==> src/rtl/parking_lot_monitor.sv <==
// Parking-lot occupancy core.
// Two synchronized beam sensors (a = outer, b = inner) are decoded by a
// direction FSM into one-cycle entry/exit pulses. A saturating BCD counter
// tracks occupancy and six active-low 7-segment digits show CLEAr0, FULLnn
// or the plain count.
//
// Handshake: there is no valid/ready flow here. incr/decr are single-cycle
// registered strobes, never high together. The counter consumes a strobe on
// the edge after it appears, so the count moves one cycle after the pulse.
module parking_lot_monitor #(
  parameter int CAPACITY = 25
) (
  input  logic       clk,
  input  logic       reset,
  input  logic       a,
  input  logic       b,
  output logic       incr,
  output logic       decr,
  output logic       clear,
  output logic       full,
  output logic [3:0] ones,
  output logic [3:0] tens,
  output logic [6:0] hex5,
  output logic [6:0] hex4,
  output logic [6:0] hex3,
  output logic [6:0] hex2,
  output logic [6:0] hex1,
  output logic [6:0] hex0,
  output logic [2:0] dbg_state
);

  typedef enum logic [2:0] {
    IDLE  = 3'd0,
    EN_A  = 3'd1,
    EN_AB = 3'd2,
    EN_B  = 3'd3,
    EX_B  = 3'd4,
    EX_AB = 3'd5,
    EX_A  = 3'd6
  } state_e;

  localparam logic [3:0] CAP_TENS = 4'(CAPACITY / 10);
  localparam logic [3:0] CAP_ONES = 4'(CAPACITY % 10);

  // Active-low segment codes, bit0 = seg a ... bit6 = seg g.
  localparam logic [6:0] SEG_C     = 7'h46;
  localparam logic [6:0] SEG_L     = 7'h47;
  localparam logic [6:0] SEG_E     = 7'h06;
  localparam logic [6:0] SEG_A     = 7'h08;
  localparam logic [6:0] SEG_R     = 7'h2F;
  localparam logic [6:0] SEG_F     = 7'h0E;
  localparam logic [6:0] SEG_U     = 7'h41;
  localparam logic [6:0] SEG_ZERO  = 7'h40;
  localparam logic [6:0] SEG_BLANK = 7'h7F;

  state_e     state_q, state_d;
  logic       incr_q, incr_d;
  logic       decr_q, decr_d;
  logic [3:0] ones_q, ones_d;
  logic [3:0] tens_q, tens_d;
  logic [1:0] ab;

  assign ab = {a, b};

  function automatic logic [6:0] seg_digit(input logic [3:0] d);
    logic [6:0] s;
    case (d)
      4'd0:    s = 7'h40;
      4'd1:    s = 7'h79;
      4'd2:    s = 7'h24;
      4'd3:    s = 7'h30;
      4'd4:    s = 7'h19;
      4'd5:    s = 7'h12;
      4'd6:    s = 7'h02;
      4'd7:    s = 7'h78;
      4'd8:    s = 7'h00;
      4'd9:    s = 7'h10;
      default: s = SEG_BLANK;
    endcase
    return s;
  endfunction

  // Direction FSM next state; a pulse is armed only when 00 ends a complete pass.
  always_comb begin
    state_d = state_q;
    incr_d  = 1'b0;
    decr_d  = 1'b0;
    case (state_q)
      IDLE: begin
        case (ab)
          2'b10:   state_d = EN_A;
          2'b01:   state_d = EX_B;
          default: state_d = IDLE;
        endcase
      end
      EN_A: begin
        case (ab)
          2'b10:   state_d = EN_A;
          2'b11:   state_d = EN_AB;
          2'b01:   state_d = EX_B;
          default: state_d = IDLE;
        endcase
      end
      EN_AB: begin
        case (ab)
          2'b11:   state_d = EN_AB;
          2'b01:   state_d = EN_B;
          2'b10:   state_d = EN_A;
          default: state_d = IDLE;
        endcase
      end
      EN_B: begin
        case (ab)
          2'b01:   state_d = EN_B;
          2'b11:   state_d = EN_AB;
          2'b10:   state_d = EN_A;
          default: begin
            state_d = IDLE;
            incr_d  = 1'b1;
          end
        endcase
      end
      EX_B: begin
        case (ab)
          2'b01:   state_d = EX_B;
          2'b11:   state_d = EX_AB;
          2'b10:   state_d = EN_A;
          default: state_d = IDLE;
        endcase
      end
      EX_AB: begin
        case (ab)
          2'b11:   state_d = EX_AB;
          2'b10:   state_d = EX_A;
          2'b01:   state_d = EX_B;
          default: state_d = IDLE;
        endcase
      end
      EX_A: begin
        case (ab)
          2'b10:   state_d = EX_A;
          2'b11:   state_d = EX_AB;
          2'b01:   state_d = EX_B;
          default: begin
            state_d = IDLE;
            decr_d  = 1'b1;
          end
        endcase
      end
      default: state_d = IDLE;
    endcase
  end

  // FSM state and registered entry/exit strobes.
  always_ff @(posedge clk or negedge reset) begin
    if (!reset) begin
      state_q <= IDLE;
      incr_q  <= 1'b0;
      decr_q  <= 1'b0;
    end else begin
      state_q <= state_d;
      incr_q  <= incr_d;
      decr_q  <= decr_d;
    end
  end

  assign incr      = incr_q;
  assign decr      = decr_q;
  assign dbg_state = state_q;
  assign ones      = ones_q;
  assign tens      = tens_q;
  assign clear     = (ones_q == 4'd0) && (tens_q == 4'd0);
  assign full      = (ones_q == CAP_ONES) && (tens_q == CAP_TENS);

  // Saturating BCD count: strobes at the limits are dropped, never wrapped.
  always_comb begin
    ones_d = ones_q;
    tens_d = tens_q;
    if (incr_q && !full) begin
      if (ones_q >= 4'd9) begin
        ones_d = 4'd0;
        tens_d = tens_q + 4'd1;
      end else begin
        ones_d = ones_q + 4'd1;
      end
    end else if (decr_q && !clear) begin
      if (ones_q == 4'd0) begin
        ones_d = 4'd9;
        tens_d = tens_q - 4'd1;
      end else begin
        ones_d = ones_q - 4'd1;
      end
    end
  end

  // Occupancy count register.
  always_ff @(posedge clk or negedge reset) begin
    if (!reset) begin
      ones_q <= 4'd0;
      tens_q <= 4'd0;
    end else begin
      ones_q <= ones_d;
      tens_q <= tens_d;
    end
  end

  // Display mux: clear wins over full so an empty lot always reads CLEAr0.
  always_comb begin
    hex5 = SEG_BLANK;
    hex4 = SEG_BLANK;
    hex3 = SEG_BLANK;
    hex2 = SEG_BLANK;
    hex1 = (tens_q == 4'd0) ? SEG_BLANK : seg_digit(tens_q);
    hex0 = seg_digit(ones_q);
    if (clear) begin
      hex5 = SEG_C;
      hex4 = SEG_L;
      hex3 = SEG_E;
      hex2 = SEG_A;
      hex1 = SEG_R;
      hex0 = SEG_ZERO;
    end else if (full) begin
      hex5 = SEG_F;
      hex4 = SEG_U;
      hex3 = SEG_L;
      hex2 = SEG_L;
    end
  end

endmodule

==> config.mk <==
export PLATFORM = ihp-sg13g2
export DESIGN_NAME = parking_lot_monitor
export DESIGN_NICKNAME = d
export VERILOG_FILES = /design/src/rtl/parking_lot_monitor.sv
export SDC_FILE = /design/constraint.sdc
export NUM_CORES = 1
export LEC_CHECK = 0
export ABC_CLOCK_PERIOD_IN_PS = 1500
export BUFFER_PORTS_ARGS = -buffer_cell sg13g2_buf_4
export CAP_MARGIN = 25
export CORE_UTILIZATION = 50
export CTS_BUF_LIST = sg13g2_buf_4 sg13g2_buf_8 sg13g2_buf_16
export DETAILED_ROUTE_END_ITERATION = 10
export GPL_ROUTABILITY_DRIVEN = 1
export MAX_ROUTING_LAYER = Metal4
export PLACE_DENSITY = 0.82
export RECOVER_POWER = 25
export SLEW_MARGIN = 20
export SYNTH_ARGS = -nofsm -noshare
export SYNTH_HDL_FRONTEND = slang
export SYNTH_SLANG_ARGS = --single-unit
export TNS_END_PERCENT = 100
==> constraint.sdc <==
create_clock -name clk -period 1.5 [get_ports clk]
set_input_delay 0.15 -clock clk [delete_from_list [all_inputs] [get_ports clk]]
set_output_delay 0.15 -clock clk [all_outputs]
set_load 0.01 [all_outputs]
==> ihp-sg13g2_excerpts/config.mk <==
# From ihp-sg13g2/config.mk (excerpt)
# The design's config.mk overrides what is set with ?=.
export DONT_USE_CELLS += \
sg13g2_lgcp_1 \
sg13g2_sighold \
sg13g2_slgcp_1 \
sg13g2_dfrbp_2
export CORE_MARGIN ?= 17.5
export PLACE_DENSITY ?= 0.65
export MIN_ROUTING_LAYER    ?= Metal2
export MAX_ROUTING_LAYER    ?= Metal5
==> ihp-sg13g2_excerpts/tech.lef <==
# From ihp-sg13g2/lef/sg13g2_tech.lef (excerpt)
LAYER Metal2
  TYPE ROUTING ;
  DIRECTION VERTICAL ;
  PITCH 0.48 ;
  WIDTH 0.20 ;
END Metal2
LAYER Metal3
  TYPE ROUTING ;
  DIRECTION HORIZONTAL ;
  PITCH 0.42 ;
  WIDTH 0.20 ;
END Metal3
LAYER Metal4
  TYPE ROUTING ;
  DIRECTION VERTICAL ;
  PITCH 0.48 ;
  WIDTH 0.20 ;
END Metal4
LAYER Metal5
  TYPE ROUTING ;
  DIRECTION HORIZONTAL ;
  PITCH 0.42 ;
  WIDTH 0.20 ;
END Metal5
# From ihp-sg13g2/lef/sg13g2_stdcell.lef (excerpt)
SITE CoreSite
  CLASS CORE ;
  SIZE 0.48 BY 3.78 ;
END CoreSite
==> ihp-sg13g2_excerpts/setRC.tcl <==
# From ihp-sg13g2/setRC.tcl (excerpt)
# Resistance in kohm and capacitance in pF, per um of wire. Final timing uses extracted values instead.
set_layer_rc -layer Metal2 -resistance 2.53519E-03 -capacitance 1.69121E-04
set_layer_rc -layer Metal3 -resistance 1.54329E-03 -capacitance 1.82832E-04
set_layer_rc -layer Metal4 -resistance 6.31424E-04 -capacitance 1.66454E-04
set_layer_rc -layer Metal5 -resistance 6.84051E-04 -capacitance 8.57431E-05
set_wire_rc -signal -resistance 2.07259E-03 -capacitance 1.73072E-04
set_wire_rc -clock -resistance 2.48603E-03 -capacitance 1.44812E-04
==> ihp-sg13g2_excerpts/cells.lib <==
/* An excerpt, not the whole library; the values are those that the flow read. Cells: for some kinds
   of gate, the type with the most total area after synthesis of run 1. It also covers part of the
   worst setup path after layout of run 1. Delay tables are given for some arcs of that path, cut to
   the rows and columns near its slews and loads. The other tables are samples, cut to their first
   index points. Everything else is left out. */
/* ihp-sg13g2/lib/sg13g2_stdcell_typ_1p20V_25C.lib */
library (sg13g2_stdcell_typ_1p20V_25C) {
  delay_model : table_lookup;
  capacitive_load_unit (1,pf);
  leakage_power_unit : "1pW";
  time_unit : "1ns";
  voltage_unit : "1V";
  nom_temperature : 25;
  nom_voltage : 1.2;
  operating_conditions (sg13g2_stdcell_typ_1p20V_25C) {
    process : 1;
    temperature : 25;
    voltage : 1.2;
  }
  power_lut_template (POWER_7x7ds1) {
    variable_1 : input_transition_time;
    variable_2 : total_output_net_capacitance;
  }
  lu_table_template (TIMING_DELAY_7x7ds1) {
    variable_1 : input_net_transition;
    variable_2 : total_output_net_capacitance;
  }
  power_lut_template (passive_POWER_7x1ds1) {
    variable_1 : input_transition_time;
  }
  cell (sg13g2_and2_1) {
    area : 9.072;
    pin (X) {
      direction : "output";
      function : "(A*B)";
      timing () {
        related_pin : "A";
        timing_sense : positive_unate;
        timing_type : combinational;
        cell_rise (TIMING_DELAY_7x7ds1) {
          index_1 ("0.0966, 0.174, 0.3294");
          index_2 ("0.0234, 0.039");
          values ( \
            "0.168245, 0.211872", \
            "0.190195, 0.234048", \
            "0.222967, 0.266575" \
          );
        }
      }
    }
    pin (A) {
      direction : "input";
      capacitance : 0.00254256;
      rise_capacitance : 0.00254437;
      fall_capacitance : 0.00254074;
    }
    pin (B) {
      direction : "input";
      capacitance : 0.00253612;
      rise_capacitance : 0.0025895;
      fall_capacitance : 0.00248274;
    }
  }
  cell (sg13g2_buf_1) {
    area : 7.2576;
    cell_leakage_power : 110.317;
    pin (X) {
      direction : "output";
      function : "A";
      timing () {
        related_pin : "A";
        timing_sense : positive_unate;
        timing_type : combinational;
        cell_fall (TIMING_DELAY_7x7ds1) {
          index_1 ("0.0186, 0.0966");
          index_2 ("0.001, 0.0234, 0.039");
          values ( \
            "0.0526983, 0.107891, 0.142774", \
            "0.0854813, 0.142136, 0.177085" \
          );
        }
      }
      internal_power () {
        related_pin : "A";
        rise_power (POWER_7x7ds1) {
          index_1 ("0.0186, 0.0966, 0.174");
          index_2 ("0.001, 0.0234");
          values ( \
            "0.00571442, 0.00612442", \
            "0.00544305, 0.00577911", \
            "0.00548104, 0.00572757" \
          );
        }
      }
    }
    pin (A) {
      direction : "input";
      capacitance : 0.00226339;
      rise_capacitance : 0.00229273;
      fall_capacitance : 0.00223405;
    }
  }
  cell (sg13g2_dfrbpq_1) {
    area : 48.9888;
    cell_leakage_power : 510.516;
    pin (Q) {
      direction : "output";
      function : "IQ";
      timing () {
        related_pin : "CLK";
        timing_sense : non_unate;
        timing_type : rising_edge;
        cell_fall (TIMING_DELAY_7x7ds1) {
          index_1 ("0.0186, 0.0966");
          index_2 ("0.0234, 0.039");
          values ( \
            "0.209118, 0.243731", \
            "0.246853, 0.281603" \
          );
        }
      }
    }
    pin (CLK) {
      direction : "input";
      capacitance : 0.00276968;
      rise_capacitance : 0.00296935;
      fall_capacitance : 0.00253673;
      internal_power () {
        rise_power (passive_POWER_7x1ds1) {
          index_1 ("0.0186, 0.0966, 0.174");
          values ( \
            "0.0110468, 0.0106605, 0.0106869" \
          );
        }
      }
    }
    pin (D) {
      direction : "input";
      capacitance : 0.00141962;
      rise_capacitance : 0.00140953;
      fall_capacitance : 0.00142972;
    }
    pin (RESET_B) {
      direction : "input";
      capacitance : 0.00508666;
      rise_capacitance : 0.00509659;
      fall_capacitance : 0.00507838;
    }
    ff (IQ,IQN) {
      clear : "RESET_B'";
      clocked_on : "CLK";
      next_state : "D";
    }
  }
  cell (sg13g2_nand2_1) {
    area : 7.2576;
    cell_leakage_power : 81.2456;
    pin (Y) {
      direction : "output";
      function : "!(A*B)";
    }
    pin (A) {
      direction : "input";
      capacitance : 0.00288593;
      rise_capacitance : 0.00292764;
      fall_capacitance : 0.00284422;
    }
    pin (B) {
      direction : "input";
      capacitance : 0.00297812;
      rise_capacitance : 0.00309603;
      fall_capacitance : 0.0028602;
    }
  }
  cell (sg13g2_nor2_1) {
    area : 7.2576;
    cell_leakage_power : 82.9235;
    pin (Y) {
      direction : "output";
      function : "!(A+B)";
      timing () {
        related_pin : "A";
        timing_sense : negative_unate;
        timing_type : combinational;
        cell_fall (TIMING_DELAY_7x7ds1) {
          index_1 ("0.0966, 0.174, 0.3294");
          index_2 ("0.001, 0.0234");
          values ( \
            "0.0514367, 0.123247", \
            "0.0665129, 0.158645", \
            "0.0866908, 0.21205" \
          );
        }
      }
    }
    pin (A) {
      direction : "input";
      capacitance : 0.00304068;
      rise_capacitance : 0.00301218;
      fall_capacitance : 0.00306918;
    }
    pin (B) {
      direction : "input";
      capacitance : 0.00291906;
      rise_capacitance : 0.00299277;
      fall_capacitance : 0.00284534;
    }
  }
  cell (sg13g2_o21ai_1) {
    area : 9.072;
    cell_leakage_power : 126.64;
    pin (Y) {
      direction : "output";
      function : "!((A1+A2)*B1)";
    }
    pin (A1) {
      direction : "input";
      capacitance : 0.00337155;
      rise_capacitance : 0.00346418;
      fall_capacitance : 0.00327892;
    }
    pin (A2) {
      direction : "input";
      capacitance : 0.0033406;
      rise_capacitance : 0.00352754;
      fall_capacitance : 0.00315366;
    }
    pin (B1) {
      direction : "input";
      capacitance : 0.00320963;
      rise_capacitance : 0.00329962;
      fall_capacitance : 0.00311964;
    }
  }
}
# [Yosys cells after proc, flatten, opt, wreduce, memory -nomap -nowiden]
# Memories as Yosys holds them, arrays and structs flattened.
# Index checks and enable logic that the tools add are counted.
[totals] ff_bits=13 romBits=224 inputBits=4 output_inout_bits=57 elab_cells=66 mem_count=2
[memory_table] name="(name not given)" depth=16 word_bits=7 rd=1 rd_clocked_by_memory_dff=0 write_ports=0 line_no="67" text="case (d)"
[memory_table] name="(name not given)" depth=16 word_bits=7 rd=1 rd_clocked_by_memory_dff=0 write_ports=0 line_no="67"
[classes] n_addsub=4 magnitude_cmp=1 eq_ne=12 muxes=27 reduce_logical=15
[ops] operator="$mux 7" count=7
[ops] operator="$mux 4" count=8
[ops] operator="$pmux 3 s3" count=3
[ops] operator="$mux 6" count=3
[ops] operator="$pmux 3 s5" count=1
[ops] operator="$eq 3x3->1 const B" count=3
[ops] operator="$add 4x1->4 const B" count=2
[ops] operator="$logic_not 4->1" count=2
[ops] operator="$sub 4x1->4 const B" count=2
[ops] operator="$eq 3x2->1 const B" count=2
[ops] operator="$pmux 2 s3" count=1
[ops] operator="$pmux 3 s2" count=1
[ops] operator="$eq 2x2->1 const B" count=2
[ops] operator="$eq 4x2->1 const B" count=1
[ops] operator="$eq 4x3->1 const B" count=1
[ops] operator="$ge 4x4->1 const B" count=1
[ops] operator="$logic_and 1x1->1" count=4
[ops] operator="$reduce_bool 2->1" count=2
[ops] operator="$reduce_or 2->1" count=2
[ops] operator="$eq 3x1->1 const B" count=1
[ops] operator="$logic_not 3->1" count=1
[ops] operator="$mux 1" count=3
[ops] operator="$reduce_and 3->1" count=1
[ops] operator="$reduce_or 3->1" count=1
[ops] operator="other kinds (3)" count=4

# [Longest topological paths before layout]
# Gate-level depths: netlist of run 1.
[logic_depth] word_depth=6 mapped_depth=7 mapped_depth_nobuf=6

# [Worst setup path before layout of run 1]
# No wires, ideal clock.
[synth_path] kind="reg-to-output" startpoint="reg ones_q[0], in the netlist ones[0]" endpoint="out hex2[5]" arrival_time_ns=1.126 slack_ns=0.224 stages_incl_launch_ff=7 path_buffers=2 cell_sequence="dfrbpq_1 > buf_8 > and2_1 > nand4_1 > inv_1 > nor2_1 > buf_1"
[synth_between] elab_chain_cells=4
[synth_lines] item="start: declaration" line_no="59" text="logic [3:0] ones_q, ones_d;"
[synth_lines] item="start signal: assignment" line_no="202" text="ones_q <= ones_d;"
[synth_lines] item="$eq 4x3->1" line_no="173" text="assign full = (ones_q == CAP_ONES) && (tens_q == CAP_TENS);"
[synth_lines] item="$logic_and 1x1->1" line_no="173"
[synth_lines] item="via full" line_no="20" text="output logic full,"
[synth_lines] item="$mux 6" line_no="222" text="end else if (full) begin"
[synth_lines] item="$mux 7" line_no="215" text="if (clear) begin"
[synth_lines] item="end: declaration" line_no="26" text="output logic [6:0] hex2,"
# The timed path passes the listed nets, and every way through them passes these cells.

# [Worst setup path in the final report of run 1]
[layout_path] startpoint="reg ones_q[1], in the netlist ones[1]" endpoint="out hex5[4]"
[layout_between] elab_chain_cells=4
[layout_lines] item="$eq 4x3->1" line_no="173"
[layout_lines] item="$logic_and 1x1->1" line_no="173"
[layout_lines] item="$mux 7" line_no="222"
[layout_lines] item="$mux 7 (*)" line_no="215"
[layout_lines] item="end: declaration" line_no="23" text="output logic [6:0] hex5,"
# Mark *: on every way between the ends. The rest lies on a longest branch, timed or not.

# [Cells and area after synthesis of run 1, for the excerpt's cell types]
[synth_cells_by_type] cell="dfrbpq_1" count=13 total_area_um2=636.9
[synth_cells_by_type] cell="buf_1" count=33 total_area_um2=239.5
[synth_cells_by_type] cell="o21ai_1" count=25 total_area_um2=226.8
[synth_cells_by_type] cell="nand2_1" count=20 total_area_um2=145.2
[synth_cells_by_type] cell="nor2_1" count=16 total_area_um2=116.1
[synth_cells_by_type] cell="and2_1" count=4 total_area_um2=36.3
[synth_cells_by_type] cell="other types (23)" count=79 total_area_um2=812.7
[synth_cells_by_type] cell="total" count=190 total_area_um2=2213.4

# [Worst setup path after layout of run 1, arc by arc]
# Extracted parasitics: loads include the wires, and delays are computed at the effective capacitance, not at the whole load.
[layout_path_start] kind="reg-to-output" launch_clk_at_ns=0.1745
[layout_arcs] cell="dfrbpq_1" pins="CLK to Q" edge_in_out="rise to fall" wire_delay_in_ns=0.0000 in_slew_ns=0.0481 fanout=6 load_pF=0.0376 cell_delay_ns=0.2546
[layout_arcs] cell="nor4_2" pins="B to Y" edge_in_out="fall to rise" wire_delay_in_ns=0.0004 in_slew_ns=0.1202 fanout=4 load_pF=0.0167 cell_delay_ns=0.2322
[layout_arcs] cell="and2_1" pins="A to X" edge_in_out="rise to rise" wire_delay_in_ns=0.0001 in_slew_ns=0.1976 fanout=4 load_pF=0.0264 cell_delay_ns=0.2035
[layout_arcs] cell="nor2_1" pins="A to Y" edge_in_out="rise to fall" wire_delay_in_ns=0.0002 in_slew_ns=0.1165 fanout=4 load_pF=0.0159 cell_delay_ns=0.1064
[layout_arcs] cell="buf_1" pins="A to X" edge_in_out="fall to fall" wire_delay_in_ns=0.0001 in_slew_ns=0.0767 fanout=8 load_pF=0.0343 cell_delay_ns=0.1574
[layout_arcs] cell="buf_4" pins="A to X" edge_in_out="fall to fall" wire_delay_in_ns=0.0005 in_slew_ns=0.1118 fanout=1 load_pF=0.0163 cell_delay_ns=0.1154
[layout_path_end] arrival_time_ns=1.2456 required_ns=1.3500 slack_ns=0.1044

==> results_dict.tcl, run 1 <==
set metrics [dict create \
    post_cts_resized 0 \
    antenna_cells 0 \
    tritoncts "done" \
    initial_utilization_pct 52.00 \
    clkTransAtPathRegs_ns 0.05 \
    grt-ovfl-total 0 \
    grt_pass1_wl_um 8344 \
    drv_slew 0 \
    grt_pass1_vias 1311 \
    clkSinkCount 13 \
    yosysWarnings 1 \
    final_common_cell "buf_4" \
    status "complete, no violations" \
    synth_top_area_share_pct 28.77 \
    holdPathStages 2 \
    mostFrequentLayoutCells "buf_4 (51), o21ai_1 (25), buf_1 (23), nand2_1 (20), nor2_1 (16)" \
    hold_viol 0 \
    die_area_mm2 0.01031 \
    critPathSlowestCell "dfrbpq_1" \
    grt_usage_pct 9.701 \
    avgSynthCellArea_um2 11.65 \
    finClkSkew_ns 0.001487 \
    ant_nets 0 \
    ir_worst_vdd_v 0.005625 \
    dr.pass1.iters 4 \
    p_leak_uw 0.1036 \
    die_w_um 101.5 \
    area_growth_pct 31.23 \
    netlist_area_mm2 0.002214 \
    path_cells "nor4_2 -> and2_1 -> nor2_1 -> buf_1 -> buf_4" \
    drv_fanout 0 \
    crit_family "simple AND/OR/NAND/NOR gates" \
    rows 17 \
    ys.flop_type "dfrbpq_1" \
    crit_buf_inv 2 \
    core_mm2 0.004257 \
    cp.required_ns 1.35 \
    ys_seq_elements 13 \
    drive_gt1_share_pct 23.63 \
    postCtsSetupRepairBufs 0 \
    fillers 224 \
    rsz0062_at_grt "no" \
    cpPeakStageDelay_ns 0.25 \
    root_buffer "buf_4" \
    hold_buffers 0 \
    setup_viol 0 \
    antenna_found_initial 0 \
    gp_congestion 0.7268 \
    cp_max_fo 8 \
    period_share_pct 93.04 \
    fp.dieH_um 101.5 \
    tap_cells 0 \
    clock_path_buffers 2 \
    setup.worst_path.start_class "register" \
    fmax_mhz 716.5 \
    synthTopCellsByArea "dfrbpq_1 (29%), buf_1 (11%), o21ai_1 (10%)" \
    final_util_pct 68.24 \
    cp.arrival_ns 1.25 \
    powerDensity_mw_per_mm2 722.6 \
    drc 0 \
    htree_levels 1 \
    worst-setup-path-type "reg -> out" \
    vias 1364 \
    port_buffers 54 \
    finalWirelength_um 5274 \
    place_hpwl_um 4403 \
    maxCapViolCount 0 \
    post_drt_wl_per_cell_um 22.25 \
    grt_max_degree 9 \
    pin_count 61 \
    nNetsFinal 242 \
    rr_worst_depth 6 \
    hp-class "in -> reg" \
    numCtsBuffers 3 \
    synthCells 190 \
    ys_seq_area_share_pct 28.77 \
    viasPerCell 5.755 \
    setup_tns_ns 0 \
    period_needed_ns 1.396 \
    tightest_slew_ns 0.2137 \
    insertion_delay_ns 0.17 \
    yosysTopAreaCell "dfrbpq_1" \
    synthDistinctLibCells 29 \
    maxSlewHeadroom_pct 91.48 \
    critPathCaptureType "output port" \
    cp_num_cells 5 \
    first_iter_violations 74 \
]
## per-stage QoR
stage / total power (uW) / setup WS, ns / hold slack (ns) / instance area (um^2) / instances
6_report: 2099 / 0.1044 / 0.1271 / 2905 / 237
5_1_grt: 2230 / 0.009100 / 0.1326 / 2905 / 237
4_1_cts: 2122 / 0.1123 / 0.1247 / 2919 / 237
3_5_place_dp: 1970 / 0.3189 / 0.3115 / 2870 / 233
3_3_place_gp: 1940 / 0.3530 / 0.3029 / 2870 / 233
2_1_floorplan: 1280 / 0.2238 / 0.2470 / 2250 / 195
## final cells by class
class / instances / area [um^2] / area share, %
multi-input combinational: 125 / 1176 / 40.47
clock inverter: 1 / 5.443 / 0.1874
tie: 6 / 43.55 / 1.499
clock buffer: 3 / 43.55 / 1.499
timing repair buffer: 75 / 921.7 / 31.73
inverter: 14 / 78.02 / 2.686
sequential: 13 / 636.9 / 21.92
## Yosys cell counts (6+ instances only)
master,count
o21ai_1,25
nand3_1,7
a21oi_1,12
nor3_1,7
dfrbpq_1,13
inv_1,13
buf_1,33
nand2_1,20
xnor2_1,6
nor2_1,16
## flip-flops by register name, summed over array words and instances, names as in the netlist
register,cells
ones,4
tens,4
dbg_state,3
decr,1
incr,1
## power breakdown
| group | total [uW] | internal, uW | switching (uW) |
|---|---|---|---|
| sequential | 608 | 555 | 52.9 |
| combinational | 1340 | 702 | 639 |
| clock | 150 | 75.8 | 74.6 |
| total | 2100 | 1330 | 767 |
## cell families (layout without fill, tap and decap cells)
group,after synthesis,in the layout,synth area share (%)
AOI/OAI and AO/OA,44,44,19.09
xor gates and xnor gates,6,6,3.935
buffers and inverters,51,93,17.79
DFF,13,13,28.77
other,1,6,0.3279
and+or+nand+nor,75,75,30.08
## layer usage
layer / global-route usage (%) / routed length, um / share of wire (%)
Metal5: - / 0 / 0
Metal2: 17.24 / 2751 / 52
Metal3: 11.29 / 2414 / 46
Metal4: 0 / 109 / 2.1
## final timing paths
check	start	slack (ns)	end
max	ones[1]$_DFFE_PN0P_	0.10	hex5[4]
min	b	0.13	decr$_DFF_PN0_
max reg2reg	ones[2]$_DFFE_PN0P_	0.29	ones[2]$_DFFE_PN0P_
min reg2reg	dbg_state[0]$_DFF_PN0_	0.38	incr$_DFF_PN0_
max in group asynchronous	reset	0.96	incr$_DFF_PN0_
min in group asynchronous	reset	0.28	ones[1]$_DFFE_PN0P_
No activity file was read; power rests on OpenSTA's default activity.
==> run 2, diff against run 1 <==
ABC_AREA = 1   (was not set)
CORE_UTILIZATION = 49   (was 50)
==> run 2 against run 1 <==
Against the previous run:
- total power increased by 26%
- global-route usage increased by 0.33 points
- critical path type unchanged
- via count decreased by 5.6%
- sequential power increased by 27%
- clock skew about the same
- hold slack improved by 0.030 ns
- setup slack improved by 0.030 ns
- critical path depth increased by 3
- synthesized cell count unchanged
- wire length decreased by 3.6%
- utilization increased by 4.3 points
==> results_dict.tcl, run 2 <==
set metrics [dict create \
    avgSynthCellArea_um2 11.00 \
    ir_worst_vdd_v 0.007667 \
    startpoint "tens[1]$_DFFE_PN0P_" \
    area_growth_pct 36.02 \
    clock_path_buffers 2 \
    rows 16 \
    r2r-start "tens[0]$_DFFE_PN0P_" \
    ys_seq_area_share_pct 30.47 \
    first_iter_violations 101 \
    cp_max_fo 8 \
    core_mm2 0.003919 \
    numCtsBuffers 3 \
    fmax_mhz 732.1 \
    grt_pass1_wl_um 8042 \
    ant_nets 0 \
    maxSlewHeadroom_pct 90.03 \
    final_cell_area_mm2 0.002843 \
    hold_buffers 0 \
    synthTopCellsByCount "nand2_1 (34), inv_1 (26), buf_1 (25)" \
    setup_tns_ns 0 \
    rsz0062_at_grt "no" \
    worst-setup-path-type "reg -> out" \
    critPathCaptureType "output port" \
    drive_gt1_share_pct 32.49 \
    finalWirelength_um 5086 \
    p_leak_uw 0.08902 \
    tap_cells 0 \
    cp.arrival_ns 1.22 \
    hold_viol 0 \
    powerDensity_mw_per_mm2 932.3 \
    fp.dieH_um 100.3 \
    mostFrequentLayoutCells "buf_4 (54), nand2_1 (34), inv_1 (26), nor2_1 (21), o21ai_1 (13)" \
    htree_levels 1 \
    drv_slew 0 \
    yosysWarnings 1 \
    tightest_slew_ns 0.2500 \
    insertion_delay_ns 0.17 \
    drc 0 \
    ys_seq_elements 13 \
    vias 1287 \
    nNetsFinal 242 \
    cp.required_ns 1.35 \
    fillers 185 \
    maxCapViolCount 0 \
    port_buffers 54 \
    pin_count 61 \
    ys.flop_type "dfrbpq_1" \
    synthTopCellsByArea "dfrbpq_1 (30%), nand2_1 (12%), buf_1 (8.7%)" \
    gp_congestion 0.5912 \
    grt_max_degree 9 \
    grt_usage_pct 10.03 \
    die_w_um 100.3 \
    period_needed_ns 1.366 \
    viasPerCell 5.430 \
    antenna_found_initial 0 \
    period_share_pct 91.06 \
    clkSinkCount 13 \
    final_common_cell "buf_4" \
    finClkSkew_ns 0.001121 \
    holdCritStartpoint "b" \
    tritoncts "done" \
    setup_viol 0 \
    grt_pass1_vias 1269 \
    initial_utilization_pct 53.33 \
    netlist_area_mm2 0.002090 \
    synth_top_area_share_pct 30.47 \
    yosysMostFrequentCell "nand2_1" \
    dr.pass1.iters 4 \
    root_buffer "buf_4" \
    yosysTopAreaCell "dfrbpq_1" \
    post_drt_wl_per_cell_um 21.46 \
    die_area_mm2 0.01006 \
    synthDistinctLibCells 26 \
    antenna_cells 0 \
    place_area_mm2 0.002780 \
    setup.worst_path.start_class "register" \
    synthCells 190 \
    grt-ovfl-total 0 \
    drv_fanout 0 \
    clkTransAtPathRegs_ns 0.05 \
    status "complete, no violations" \
    hp-class "in -> reg" \
    place_hpwl_um 4323 \
]
==> run 2: layout make-up <==
| cell class | count | area (um^2) | share of cell area [%] |
|---|---|---|---|
| multi-input combinational | 122 | 1090 | 38.35 |
| clock inverter | 1 | 5.443 | 0.1914 |
| inverter | 29 | 179.6 | 6.318 |
| timing repair buffer | 63 | 836.4 | 29.42 |
| clock buffer | 3 | 43.55 | 1.532 |
| sequential | 13 | 644.1 | 22.65 |
| tie | 6 | 43.55 | 1.532 |
==> run 2: timing repair <==
action / 4_1_cts / 5_1_grt
setup buffers: 0 / 2
resized for setup: 0 / 7
endpoints found under the setup margin: 0 / 10
==> run 2: critical path, stage by stage, from the launching register on <==
cell and delay (ns):
dfrbpq_2 0.25, nor2_2 0.07, nand2_1 0.08, nor2_1 0.09, nand3_1 0.17, inv_1 0.07, nor2_1 0.08, buf_2 0.13
buf_4 0.09
==> run 2: through the flow <==
step	power, uW	hold slack (ns)	setup slack (ns)	cells	utilization (%)
after floorplan	1579	0.2470	0.1385	195	-
after global placement	2435	0.2958	0.1934	231	70.93
after detailed placement	2469	0.2997	0.1797	231	70.93
after CTS	2625	0.1556	0.01530	235	72.18
after global routing	2844	0.1708	0.002419	237	72.55
final	2651	0.1572	0.1341	237	72.55
==> run 2: where the power goes <==
part           total, uW  switching (uW)  internal (uW)
logic               1730             850            877
registers            775             141            635
clock network        148            72.5           75.8
total               2650            1060           1590
==> run 2: worst paths after layout <==
| kind | to | slack [ns] | depth (start not counted) |
|---|---|---|---|
| worst min register to register | decr$_DFF_PN0_ | 0.32 | 1 |
| min in group asynchronous | tens[1]$_DFFE_PN0P_ | 0.27 | 1 |
| worst max register to register | tens[3]$_DFFE_PN0P_ | 0.17 | 8 |
| max in group asynchronous | ones[2]$_DFFE_PN0P_ | 0.96 | 2 |
| worst min-delay path | dbg_state[0]$_DFF_PN0_ | 0.16 | 3 |
| worst max-delay path | hex3[5] | 0.13 | 8 |
==> run 2: kinds of logic (layout without fill, tap and decap cells) <==
group,after synthesis,in the layout,share of synthesized area [%]
simple gates,87,87,34.38
flops,13,13,30.47
buf+inv,54,96,17.19
compound gates,30,30,14.14
other cells,1,6,0.3472
xor+xnor,5,5,3.472
==> run 2: metal layers <==
layer	track usage (%)	vias to the layer above	share of wire [%]	wire (um)
Metal2	18.37	580	48	2456
Metal3	11.15	31	49	2485
Metal5	-	-	0	0
Metal4	0.1991	0	2.8	144
Metal1	-	676	-	-
==> run 3, diff against run 2 <==
CORE_MARGIN = 18   (was not set)
==> run 3 against run 2 <==
Against the previous run:
- critical path depth stayed put
- total power decreased by 2.0%
- sequential power is 1% lower
- via count shrank 2.1%
- hold slack gained 0.0044 ns
- combinational power is 2% lower
- critical endpoint is now hex4[4]
==> results_dict.tcl, run 3 (same netlist as run 2, synthesis figures left out) <==
set metrics [dict create \
    status "complete, no violations" \
    critPathSlowestCell "dfrbpq_2" \
    antenna_cells 0 \
    rrSetupSlack_ns 0.20 \
    antenna_found_initial 0 \
    place_hpwl_um 4248 \
    die_area_mm2 0.01026 \
    tritoncts "done" \
    die_w_um 101.3 \
    wl_metal2_um 2412 \
    gp_congestion 0.7305 \
    power_frac_comb_pct 65.1 \
    setup.worst_path.start_class "register" \
    finClkSkew_ns 0.0006277 \
    critPathCaptureType "output port" \
    period_share_pct 90.58 \
    worst-setup-path-type "reg -> out" \
    cp.required_ns 1.35 \
    clock_path_buffers 2 \
    startpoint "tens[1]$_DFFE_PN0P_" \
    port_buffers 54 \
    rr_worst_depth 8 \
    clockPowerShare_pct 5.4 \
    tap_cells 0 \
    drv_slew 0 \
    dr.pass1.iters 4 \
    root_buffer "buf_4" \
    drc 0 \
    pin_count 61 \
    cpPeakStageDelay_ns 0.24 \
    post_drt_wl_per_cell_um 20.61 \
    seqPwrFrac_pct 29.4 \
    grt_max_degree 9 \
    p_int_uw 1570 \
    final_cell_area_mm2 0.002825 \
    maxCapViolCount 0 \
    hp-class "in -> reg" \
    mostFrequentLayoutCells "buf_4 (54), nand2_1 (34), inv_1 (26), nor2_1 (21), o21ai_1 (13)" \
    place_area_mm2 0.002772 \
    grt_usage_pct 9.375 \
    r2r-end "tens[3]$_DFFE_PN0P_" \
    drive_gt1_share_pct 31.91 \
    rows 17 \
    final_common_cell "buf_4" \
    grt-ovfl-total 0 \
    fin_ws_ns 0.1414 \
    cpMostUsedCell "nor2_1" \
    cp_num_cells 8 \
    ir_worst_vdd_v 0.01824 \
    crit_end "hex4[4]" \
    powerDensity_mw_per_mm2 919.7 \
    p_sw_uw 1028 \
    grt_pass1_vias 1285 \
    rsz0062_at_grt "no" \
    setup_tns_ns 0 \
    vias 1260 \
    initial_utilization_pct 50.20 \
    drv_fanout 0 \
    hold_viol 0 \
    p_leak_uw 0.1073 \
    holdWs_ns 0.1615 \
    fmax_mhz 736.0 \
    area_growth_pct 35.16 \
    sw_frac_of_total_pct 39.58 \
    pre_cts_ws_ns 0.1424 \
    fp.dieH_um 101.3 \
    cp.arrival_ns 1.21 \
    clkSinkCount 13 \
    holdCritStartpoint "b" \
    grt_pass1_wl_um 7992 \
    tightest_slew_ns 0.2333 \
    insertion_delay_ns 0.17 \
    viasPerCell 5.362 \
    htree_levels 1 \
    hold_buffers 0 \
    r2r-start "tens[0]$_DFFE_PN0P_" \
    nNetsFinal 240 \
    dr_wl_metal4_um 53 \
    crit_buf_inv 3 \
    clkTransAtPathRegs_ns 0.04 \
    finalWirelength_um 4844 \
    numCtsBuffers 3 \
    period_needed_ns 1.359 \
    ant_nets 0 \
    path_cells "nor2_1 -> nand2_1 -> nor2_1 -> nand3_1 -> inv_1 -> nor2_2 -> buf_2 -> buf_4" \
    route.metal3.wl_um 2378 \
    first_iter_violations 89 \
    cp_max_fo 8 \
    core_mm2 0.004164 \
    crit_family "simple AND/OR/NAND/NOR gates" \
    maxSlewHeadroom_pct 90.69 \
    setup_viol 0 \
]
-- run 3: final cells by class --
type,instances,area [um^2]
timing repair buffer,61,821.9
sequential,13,640.5
inverter,29,179.6
multi-input combinational,122,1090
fill,202,1339
clock buffer,3,43.55
clock inverter,1,5.443
tie,6,43.55
-- run 3: how the worst min path moves through the flow --
stage                                  end  depth (start not counted)
detailed placement          decr$_DFF_PN0_                          1
global route        dbg_state[0]$_DFF_PN0_                          3
CTS                 dbg_state[0]$_DFF_PN0_                          3
global placement            decr$_DFF_PN0_                          1
finish              dbg_state[0]$_DFF_PN0_                          3
floorplan           dbg_state[0]$_DFF_PN0_                          0
-- run 3: routing by layer --
layer / vias to the layer above / global-route usage [%] / part of all wire [%]
Metal5: - / - / 0
Metal4: 0 / 0 / 1.1
Metal3: 15 / 11.06 / 49
Metal2: 575 / 16.45 / 50
Metal1: 670 / - / -
-- run 3: power groups by stage --
stage	clock network, uW	logic, uW	registers (uW)
6_report	141	1690	764
5_1_grt	156	1860	780
4_1_cts	144	1720	758
3_5_place_dp	0	1700	763
3_3_place_gp	0	1690	753
2_1_floorplan	0	819	760
-- run 3: metrics by stage --
step	util (%)	power [uW]	cells
after global routing	67.84	2799	235
after global placement	66.58	2441	230
final	67.84	2598	235
after CTS	67.93	2617	235
after floorplan	-	1579	195
after detailed placement	66.58	2465	230
-- run 3: worst min-delay path: stages --
cell     delay (ns)
buf_4          0.06
o21ai_1        0.04
a22oi_1        0.04
-- run 3: what timing repair did --
item | in CTS | in global routing
resized for setup | 0 | 5
pin swaps | 1 | 0
endpoints found under the setup margin | 8 | 15
setup buffers | 1 | 0
